### src/rtl/audio_pkg.sv
// Shared audio-path definitions: default sample width, stereo pair type, frame length.
package audio_pkg;
   localparam int SAMPLE_BITS = 16;
   localparam int MCLK_PER_FS = 256;

   typedef struct packed {
      shortint l;
      shortint r;
   } stereo_sample_t;
endpackage

### src/rtl/i2s_clk_gen.sv
// I2S timing: mclk divider and slot-bit counter, with registered bclk/lrclk.
// bclk/lrclk are registered from next-state counters, so they always decode the current counters.
module i2s_clk_gen #(
   parameter  int MCLK_DIV  = 4,
   parameter  int SLOT_BITS = 32,
   localparam int BW        = $clog2(2*SLOT_BITS)
) (
   input  logic          mclk,
   input  logic          rst,
   output logic          bclk,
   output logic          lrclk,
   output logic          boundary,
   output logic [BW-1:0] bit_idx
);
   localparam int DW = $clog2(MCLK_DIV);
   localparam logic [DW-1:0] DIV_MAX  = DW'(MCLK_DIV-1);
   localparam logic [DW-1:0] DIV_HALF = DW'(MCLK_DIV/2);
   localparam logic [BW-1:0] BIT_MAX  = BW'(2*SLOT_BITS-1);
   localparam logic [BW-1:0] SLOT     = BW'(SLOT_BITS);

   logic [DW-1:0] div_cnt, div_nxt;
   logic [BW-1:0] bit_cnt, bit_nxt;

   always_comb begin
      div_nxt = div_cnt + 1'b1;
      bit_nxt = bit_cnt;
      if (div_cnt == DIV_MAX) begin
         div_nxt = '0;
         bit_nxt = (bit_cnt == BIT_MAX) ? '0 : bit_cnt + 1'b1;
      end
   end

   assign boundary = (div_cnt == DIV_MAX) && (bit_cnt == BIT_MAX);
   // Index that becomes current next cycle; lets the top register sdata in step with it.
   assign bit_idx  = bit_nxt;

   always_ff @(posedge mclk) begin
      if (rst) begin
         div_cnt <= '0;
         bit_cnt <= '0;
         bclk    <= 1'b0;
         lrclk   <= 1'b0;
      end else begin
         div_cnt <= div_nxt;
         bit_cnt <= bit_nxt;
         bclk    <= (div_nxt >= DIV_HALF);
         lrclk   <= (bit_nxt >= SLOT);
      end
   end
endmodule

### src/rtl/i2s_tx_serializer.sv
// Stereo sample sink that serialises pairs onto an I2S link; one active pair plus one holding slot.
// Optional I2S_TX_UNDERRUN_CNT_EN adds a saturating 16-bit underrun_count output.
module i2s_tx_serializer #(
   parameter int SAMPLE_BITS = audio_pkg::SAMPLE_BITS,
   parameter int SLOT_BITS   = 32,
   parameter int MCLK_DIV    = 4
) (
   input  logic                   mclk,
   input  logic                   rst,
   input  logic [SAMPLE_BITS-1:0] s_sample_l,
   input  logic [SAMPLE_BITS-1:0] s_sample_r,
   input  logic                   s_valid,
   output logic                   s_ready,
   output logic                   bclk,
   output logic                   lrclk,
   output logic                   sdata,
   output logic                   frame_start,
`ifdef I2S_TX_UNDERRUN_CNT_EN
   output logic [15:0]            underrun_count,
`endif
   output logic                   underrun
);
   localparam int BW = $clog2(2*SLOT_BITS);
   localparam int SW = $clog2(SAMPLE_BITS);

   logic                   boundary;
   logic [BW-1:0]          bit_idx;
   logic [SAMPLE_BITS-1:0] hold_l, hold_r, active_l, active_r;
   logic                   hold_full;
   logic                   sdata_nxt;
   logic [SW-1:0]          sel;
   int                     b;

   i2s_clk_gen #(.MCLK_DIV(MCLK_DIV), .SLOT_BITS(SLOT_BITS)) u_clk_gen (
      .mclk     (mclk),
      .rst      (rst),
      .bclk     (bclk),
      .lrclk    (lrclk),
      .boundary (boundary),
      .bit_idx  (bit_idx)
   );

   assign s_ready = !hold_full;

   // The current active pair is safe here: at a boundary the next index is 0, which is padding.
   always_comb begin
      b         = int'(bit_idx);
      sel       = '0;
      sdata_nxt = 1'b0;
      if (b >= 1 && b <= SAMPLE_BITS) begin
         sel       = SW'(SAMPLE_BITS - b);
         sdata_nxt = active_l[sel];
      end else if (b >= SLOT_BITS + 1 && b <= SLOT_BITS + SAMPLE_BITS) begin
         sel       = SW'(SLOT_BITS + SAMPLE_BITS - b);
         sdata_nxt = active_r[sel];
      end
   end

   always_ff @(posedge mclk) begin
      if (rst) begin
         hold_l      <= '0;
         hold_r      <= '0;
         active_l    <= '0;
         active_r    <= '0;
         hold_full   <= 1'b0;
         sdata       <= 1'b0;
         frame_start <= 1'b0;
         underrun    <= 1'b0;
      end else begin
         sdata       <= sdata_nxt;
         frame_start <= boundary;
         underrun    <= boundary && !hold_full;
         if (boundary) begin
            active_l  <= hold_full ? hold_l : '0;
            active_r  <= hold_full ? hold_r : '0;
            hold_full <= 1'b0;
         end
         // An accept in a boundary cycle lands in hold; the muted frame still goes out.
         if (s_valid && s_ready) begin
            hold_l    <= s_sample_l;
            hold_r    <= s_sample_r;
            hold_full <= 1'b1;
         end
      end
   end

`ifdef I2S_TX_UNDERRUN_CNT_EN
   always_ff @(posedge mclk) begin
      if (rst)
         underrun_count <= '0;
      else if (boundary && !hold_full && underrun_count != 16'hFFFF)
         underrun_count <= underrun_count + 16'd1;
   end
`endif
endmodule

### config.mk
export PLATFORM = ihp-sg13g2
export DESIGN_NAME = i2s_tx_serializer
export DESIGN_NICKNAME = d
export VERILOG_FILES = /design/src/rtl/audio_pkg.sv /design/src/rtl/i2s_clk_gen.sv /design/src/rtl/i2s_tx_serializer.sv
export SDC_FILE = /design/constraint.sdc
export NUM_CORES = 1
export LEC_CHECK = 0
export ABC_AREA = 0
export CAP_MARGIN = 20
export CORE_MARGIN = 25
export CORE_UTILIZATION = 55
export DETAILED_ROUTE_END_ITERATION = 10
export DONT_BUFFER_PORTS = 1
export PLACE_DENSITY = 0.75
export SKIP_LAST_GASP = 1
export SLEW_MARGIN = 10
export SYNTH_ARGS = -nofsm -noshare
export SYNTH_HDL_FRONTEND = slang
export SYNTH_SLANG_ARGS = --single-unit
### constraint.sdc
create_clock -name mclk -period 1.3 [get_ports mclk]
set_input_delay 0 -clock mclk [delete_from_list [all_inputs] [get_ports mclk]]
set_output_delay 0 -clock mclk [all_outputs]
set_load 0.02 [all_outputs]
### Yosys cells after proc, flatten, opt, wreduce, memory -nomap -nowiden

Index checks and enable logic that the tools add are counted.

| storage, ports and cells | value |
|---|---|
| register bits after elaboration | 78 |
| output and inout port bits | 6 |
| bits of input ports | 35 |
| word-level logic and storage cells | 46 |

| cells by class | value |
|---|---|
| $add $sub $neg | 4 |
| reduce and logical (&&, ||, !) cells | 7 |
| $lt $le $gt $ge | 8 |
| multiplexer cells | 13 |
| eq/ne operators | 2 |

Operators with widths:

| kind | number |
|---|---|
| two-way mux 16 bit | 2 |
| >= comparator 6 bit (second input constant) | 2 |
| two-way mux 6 bit | 2 |
| less-than comparator 4 x 5 -> 1 bit (second input constant) | 2 |
| binary-select mux 1 bit (select 4 bit) | 2 |
| subtractor 1 x 4 -> 4 bit (first input constant) | 2 |
| adder 6 x 1 -> 6 bit (second input constant) | 1 |
| equality test 6 bit (second input constant) | 1 |
| >= comparator 6 x 1 -> 1 bit (second input constant) | 1 |
| less-or-equal comparator 6 x 5 -> 1 bit (second input constant) | 1 |
| less-or-equal comparator 6 bit (second input constant) | 1 |
| two-way mux 1 bit | 6 |
| logical AND 1 bit | 5 |
| adder 2 x 1 -> 2 bit (second input constant) | 1 |
| equality test 2 bit (second input constant) | 1 |
| >= comparator 2 bit (second input constant) | 1 |
| two-way mux 2 bit | 1 |
| nonzero test 2 bit | 1 |
| logical NOT 1 bit | 1 |

### Logic depth before layout (Yosys ltp)

Gate-level depths: netlist of run 1.

| depth | value |
|---|---|
| depth in word-level cells | 8 |
| mapped depth | 8 |
| mapped depth without buffers | 6 |

### Modules after synthesis

From an unflattened synthesis of run 1, not the netlist that was laid out.

| second synthesis, totals | value |
|---|---|
| cell total of the unflattened synthesis | 346 |
| area, all modules | 6342.1 um2 |

Modules (own cells, without submodules):

| module | area an instance (um2) | cells each | seq. area each (um2) | instances |
|---|---|---|---|---|
| i2s_tx_serializer | 5616.3 | 306 | 3331.2 | 1 |
| i2s_clk_gen | 725.8 | 40 | 391.9 | 1 |

### Worst setup path before layout of run 1

OpenSTA, ideal clock, no wires.

| path | value |
|---|---|
| path type | reg2reg |
| start point | register u_clk_gen.div_cnt[1] |
| end point | register active_l[0] |
| data required time | 1184 ps |
| slack | -87 ps |
| buffers on the path | 1 |
| cell stages (with the launch flop) | 8 |
| arrival | 1271 ps |
| setup time | 116 ps |
| clock period less this slack | 1387 ps |
| path through | dfrbpq_1 > and4_2 > and2_2 > nand3_1 > nor3_2 > buf_8 > a22oi_1 > inv_1 |

| on the way | value |
|---|---|
| cells in the longest elaborated chain, start to end | 2 |

Ends and longest elaborated chain:

| what | line | text |
|---|---|---|
| start: declaration | i2s_clk_gen.sv:21 | `logic [DW-1:0] div_cnt, div_nxt;` |
| start signal: assignment | i2s_clk_gen.sv:44 | `div_cnt <= div_nxt;` |
| equality test 2 bit | i2s_clk_gen.sv:33 | `assign boundary = (div_cnt == DIV_MAX) && (bit_cnt == BIT_MAX);` |
| logical AND 1 bit | i2s_clk_gen.sv:33 |  |
| end signal: assignment | i2s_tx_serializer.sv:74 | `active_l <= hold_full ? hold_l : '0;` |
| end: declaration | i2s_tx_serializer.sv:28 | `logic [SAMPLE_BITS-1:0] hold_l, hold_r, active_l, active_r;` |

Every way passes these cells.
A chain may end at the register's enable or synchronous reset.

### Worst setup path after layout of run 1

| path | value |
|---|---|
| start point | register hold_full |
| end point | register hold_l[12] |

| on the way | value |
|---|---|
| cells in the longest elaborated chain, start to end | 2 |

Ends and longest elaborated chain:

| what | line | text |
|---|---|---|
| start: declaration | i2s_tx_serializer.sv:29 | `logic hold_full;` |
| start signal: assignment | i2s_tx_serializer.sv:65 | `hold_full <= 1'b0;` |
| start signal: assignment | i2s_tx_serializer.sv:76 | `hold_full <= 1'b0;` |
| start signal: assignment | i2s_tx_serializer.sv:82 | `hold_full <= 1'b1;` |
| logical NOT 1 bit | i2s_tx_serializer.sv:43 | `assign s_ready = !hold_full;` |
| logical AND 1 bit | i2s_tx_serializer.sv:79 | `if (s_valid && s_ready) begin` |
| end signal: assignment | i2s_tx_serializer.sv:80 | `hold_l <= s_sample_l;` |
| end: declaration | i2s_tx_serializer.sv:28 |  |

Every way passes these cells.

==> results.cfg, run 1 <==
[drt]
drt-pass1-iter-count = 4
vias = 3083
routed_wl_um = 13200
wire_per_inst_um = 23.7
detail-route-antenna-nets = 0
route.metal4.wl_um = 636
drt_iter0_markers = 188
wl_metal3_um = 5290
drt-vias-per-instance = 5.54
wirelength_metal2_um = 7300
drc = 0

[sta]
hold_violations = 0
fin_crit_sh = 1.06
rsz0062_at_grt = true
slew_violations = 0
hold_ws_ns = 0.144
fin_skew_ns = 0.00759
fmax_mhz = 728
final.min_clock_period_ns = 1.37
setup_slack_ns = -0.0732
setup_viol = 13
tns_ns = -0.301
fanout_violations = 1
tightest_slew_ns = 0.227
slew_headroom = 0.909

[synthesis]
syn_area_mm2 = 0.00629
synth_ff_type = dfrbpq_1
yosysUniqueCellTypes = 28
ys_seq_elements = 76
syn_inst = 360
yosysSeqAreaShare = 0.592
ys.warnings.count = 1
syn_area_per_cell_um2 = 17.5

[worst_setup_path]
crit_path_max_incr_delay_ns = 0.38
end_kind = flop
crit_fanout = 8
start_kind = flop
crit_chain = inv_1 -> nand2_1 -> buf_1 -> nand2_1 -> a21oi_1 -> dlygate4sd3_1
slowest_stage = dlygate4sd3_1
required_ns = 1.52
cp_top_family = buffers and inverters
arrival_ns = 1.59
cpMostUsedCell = nand2_1
worst-setup-path-type = reg2reg
critPathBufInv = 3

[floorplan]
taps = 0
core_mm2 = 0.0108
ios = 41
die_width_um = 157
rows = 27
start_util = 0.581
dieArea_mm2 = 0.0246
die_height_um = 157

[pwr]
power_frac_comb = 0.067
p_clk_frac = 0.317
intPower_mw = 4.45
switching_power_mw = 0.867
pwr-share-seq = 0.616
p_per_area_mw_per_mm2 = 617
vdd_drop_max_v = 0.00730
p_sw_frac = 0.163
total_leakage_power_nw = 209

[clocking]
clkTransAtPathRegs_ns = 0.03
cts_buffers = 17
clock_path_buffers = 2
cts_sinks = 76
clock_latency_ns = 0.34
cts-root-buf = buf_4
cts_tree = built
ctsHtreeMaxLevel = 4

[final_layout]
syn2layout_area_growth_pct = 36.9
drive_gt1_frac = 0.108
fillers = 402
final_common_cell = tiehi
final_cell_mix = tiehi (76), dfrbpq_1 (72), nand2_1 (70)
antennaDiodeCount = 0
fin_nets = 579

[grt]
track_usage = 0.0724
grt_max_degree = 46
grt-ovfl-total = 0
antenna_found_initial = 0
grt_pass1_wl_um = 19700
first_global_vias = 3028

[status]
outcome = complete, but fails checks
violations = fanout limit, setup timing

[hold_path]
hp-class = in2reg

[placement]
hpwlAfterDp_um = 8740
gp_congestion = 0.482
numPortBuffers = 0

[job]
drv_cap = 0
worst register-to-register path: stages, from the launching register on:
cell,delay (ns)
dfrbpq_1,0.24
inv_1,0.12
nand2_1,0.09
buf_1,0.23
nand2_1,0.11
a21oi_1,0.08
dlygate4sd3_1,0.38
per-layer routing:
metal | vias up | part of all wire | track usage
Metal5 | - | 0 | 0
Metal1 | 1582 | - | -
Metal4 | 0 | 0.048 | 0.00169
Metal3 | 91 | 0.40 | 0.104
Metal2 | 1410 | 0.55 | 0.194
synthesized netlist by cell type, drive strengths merged (4+ instances only):
cell type | n | area share
dfrbpq | 76 | 0.59
nand2 | 71 | 0.082
a21oi | 39 | 0.056
a22oi | 39 | 0.067
inv | 39 | 0.034
buf | 22 | 0.037
nor2 | 11 | 0.013
o21ai | 10 | 0.014
mux2 | 7 | 0.020
xnor2 | 7 | 0.016
a21o | 5 | 0.010
and2 | 5 | 0.0075
nor2b | 5 | 0.0072
a221oi | 4 | 0.0092
nand3 | 4 | 0.0058
worst paths after layout:
| path | from | end | slack (ns) | depth (start not counted) |
|---|---|---|---|---|
| min reg2reg | hold_r[11] | hold_r[11] | 0.30 | 2 |
| min | s_sample_r[11] | hold_r[11] | 0.14 | 3 |
| max | hold_full | hold_l[12] | -0.07 | 6 |
| max reg2reg | hold_full | hold_l[12] | -0.07 | 6 |
cells by family (layout without fill, tap and decap cells):
family	count (synthesis)	in the layout	synth area share
AO/OA/AOI/OAI	97	97	0.157
XOR/XNOR	9	9	0.0208
buffers and inverters	61	183	0.0704
flip-flops	76	76	0.592
multiplexers	7	7	0.0202
other	1	76	0.00115
AND/OR/NAND/NOR	109	109	0.139
power by group through the flow:
stage	registers [mW]	logic, mW	clock network [mW]
floorplan	3.30	0.140	0
global placement	3.30	0.196	0
detailed placement	3.30	0.203	0
CTS	3.27	0.319	1.70
global route	3.28	0.388	1.81
finish	3.27	0.356	1.69
through the flow:
step / std cells / area [um^2] / setup WS, ns / power [mW] / utilization
3_3_place_gp: 454 / 7020 / -0.104 / 3.50 / 0.649
4_1_cts: 536 / 8330 / -0.0123 / 5.29 / 0.770
3_5_place_dp: 454 / 7020 / -0.135 / 3.51 / 0.649
6_report: 557 / 8610 / -0.0732 / 5.32 / 0.796
5_1_grt: 557 / 8610 / -0.147 / 5.47 / 0.796
2_1_floorplan: 435 / 6840 / -0.0408 / 3.44 / -
cell type report:
type	count	area, um^2	share of cell area
clock buffers	28	472	0.0548
clock inverters	4	21.8	0.00253
inverters	39	212	0.0246
multi-input cells	222	2150	0.250
flip-flops and latches	76	3730	0.433
tie cells	76	552	0.0640
repair buffers	112	1480	0.171
sequential cells by signal, summed over array words and instances, names as in the netlist:
register / flops
hold_l: 16
hold_r: 16
u_clk_gen.bit_cnt: 6
active_r: 16
hold_full: 1
active_l: 16
u_clk_gen.div_cnt: 2
sdata: 1
underrun: 1
frame_start: 1
timing repair:
action / 4_1_cts / 5_1_grt
setup endpoints to repair: 21 / 28
setup buffers: 10 / 14
cloned: 0 / 0
pin swaps: 9 / 12
hold endpoints to repair: 54 / 0
hold buffers: 40 / 0
gates resized for setup: 19 / 21
Note: power is estimated with default switching activity, not from simulation.
==> inputs of run 2 (changes only) <==
Settings changed: SYNTH_HIERARCHICAL set to 1.
==> results.cfg, run 2 <==
[worst_setup_path]
rr_worst_depth = 10
start_kind = flop
end_kind = flop
endpoint = sdata
worst-setup-path-type = reg2reg
r2r_end = sdata
startpoint = u_clk_gen/bit_cnt[1]
regToRegStartpoint = u_clk_gen/bit_cnt[1]
crit_fanout = 6
arrival_ns = 1.65
required_ns = 1.49
r2r_setup_slack_ns = -0.16

[sta]
setup_viol = 5
final.min_clock_period_ns = 1.46
hold_violations = 0
hold_ws_ns = 0.0749
fin_crit_sh = 1.12
rsz0062_at_grt = true
slew_violations = 0
slew_headroom = 0.838
fin_skew_ns = 0.0119
setup_slack_ns = -0.161
tightest_slew_ns = 0.407
fanout_violations = 1
fmax_mhz = 685

[placement]
gp_congestion = 0.495
hpwlAfterDp_um = 8020
numPortBuffers = 0
place_ws_ns = -0.124

[synthesis]
syn_inst = 346
synth_top_area_share = 0.587
ys_seq_elements = 76
syn_area_mm2 = 0.00634
syn_area_per_cell_um2 = 18.3
synth_ff_type = dfrbpq_1
yosysTopAreaCell = dfrbpq_1
yosysUniqueCellTypes = 32
ys.warnings.count = 4
synth_area_leaders = dfrbpq_1 (59%), nand2_1 (8.5%), a21oi_1 (5.9%)
synthTopCellsByCount = dfrbpq_1 (76), nand2_1 (74), a21oi_1 (41)
yosysSeqAreaShare = 0.587
yosysMostFrequentCell = dfrbpq_1

[pwr]
vdd_drop_max_v = 0.00917
p_per_area_mw_per_mm2 = 608
total_leakage_power_nw = 224

[floorplan]
start_util = 0.562
die_height_um = 157
ios = 41
rows = 28
core_mm2 = 0.0113
taps = 0
die_width_um = 157
dieArea_mm2 = 0.0248

[hold_path]
hold_depth = 2
hp-class = in2reg

[final_layout]
drive_gt1_frac = 0.0971
syn2layout_area_growth_pct = 36.9
final_cell_mix = tiehi (76), nand2_1 (74), dfrbpq_1 (74)
final_common_cell = tiehi
utilization = 0.770
antennaDiodeCount = 0
fillers = 472
fin_nets = 568

[grt]
antenna_found_initial = 0
grt-ovfl-total = 0
grt_pass1_wl_um = 19300
first_global_vias = 2997
grt_max_degree = 76
track_usage = 0.0704

[drt]
drt-vias-per-instance = 5.37
vias = 2934
drt-pass1-iter-count = 5
drc = 0
detail-route-antenna-nets = 0
drt_iter0_markers = 169
routed_wl_um = 12300
wire_per_inst_um = 22.6

[clocking]
cts_sinks = 76
cts_buffers = 17
clkTransAtPathRegs_ns = 0.03
clock_path_buffers = 2
clock_latency_ns = 0.33
cts_tree = built
cts-root-buf = buf_4
ctsHtreeMaxLevel = 4

[status]
violations = fanout limit, setup timing
outcome = complete, but fails checks

[job]
drv_cap = 0
-- run 2: cell types whose count changed in the layout (fill, tap and decap cells not counted), moves of 9 or more --
| cell | delta |
|---|---|
| inv_1 | -36 |
| a22oi_1 | -11 |
| nor2_1 | +26 |
| buf_1 | +9 |
-- run 2: through the flow --
stage	instances	cell area, um^2	power (mW)	setup TNS, ns
after floorplan	420	6920	3.48	-1.31
after global placement	451	7180	3.52	-0.0341
after detailed placement	451	7180	3.53	-0.309
after CTS	530	8460	5.29	-1.17
after global routing	546	8680	5.44	-1.73
final	546	8680	5.28	-0.192
-- run 2: logic make-up (layout without fill, tap and decap cells) --
logic type | count (synthesis) | after routing | share of synthesized area
buffers and inverters | 30 | 156 | 0.0435
flip-flops | 76 | 76 | 0.587
other | 2 | 76 | 0.00229
XOR/XNOR | 8 | 8 | 0.0183
AND/OR/NAND/NOR | 140 | 140 | 0.175
AO/OA/AOI/OAI | 77 | 77 | 0.120
multiplexers | 13 | 13 | 0.0541
-- run 2: worst min-delay path by stage --
stage	from	end	slack [ns]
after CTS	rst	u_clk_gen/bit_cnt[2]	0.07
final	rst	u_clk_gen/bit_cnt[2]	0.07
after global routing	rst	u_clk_gen/bit_cnt[2]	0.06
after floorplan	s_sample_l[0]	hold_l[0]	0.11
after detailed placement	rst	u_clk_gen/bit_cnt[3]	0.09
after global placement	rst	u_clk_gen/bit_cnt[3]	0.09
-- run 2: power by group --
part | internal, mW | switching (mW)
Combinational | 0.179 | 0.164
Sequential | 3.24 | 0.0246
Clock | 1.03 | 0.635
Total | 4.45 | 0.823
-- run 2: cell type report --
type | count | area [um^2] | area share
clock buffers | 28 | 472 | 0.0543
clock inverters | 4 | 21.8 | 0.00251
inverters | 5 | 34.5 | 0.00397
multi-input cells | 238 | 2330 | 0.268
flip-flops and latches | 76 | 3730 | 0.429
tie cells | 76 | 552 | 0.0635
repair buffers | 119 | 1550 | 0.178
-- run 2: critical path, cell delays in order (launching register included) --
cell	delay (ns)
dfrbpq_1	0.19
nand4_1	0.15
buf_4	0.12
nor3_2	0.09
xor2_1	0.17
buf_1	0.11
inv_2	0.05
a21oi_1	0.08
a221oi_1	0.17
nor2_1	0.06
a221oi_1	0.13
-- run 2: per-layer routing --
layer   vias to the layer above  wire length (um)  GRT usage
Metal5                        -                 0          0
Metal3                       40              4560     0.0950
Metal4                        0               293    0.00169
Metal1                     1565                 -          -
Metal2                     1329              7490      0.197
-- run 2: repair_timing --
action / CTS / global route
gates resized for setup: 8 / 12
setup buffers: 5 / 5
hold endpoints to repair: 76 / 1
pin swaps: 5 / 6
hold buffers: 42 / 1
endpoints found under the setup margin: 25 / 34
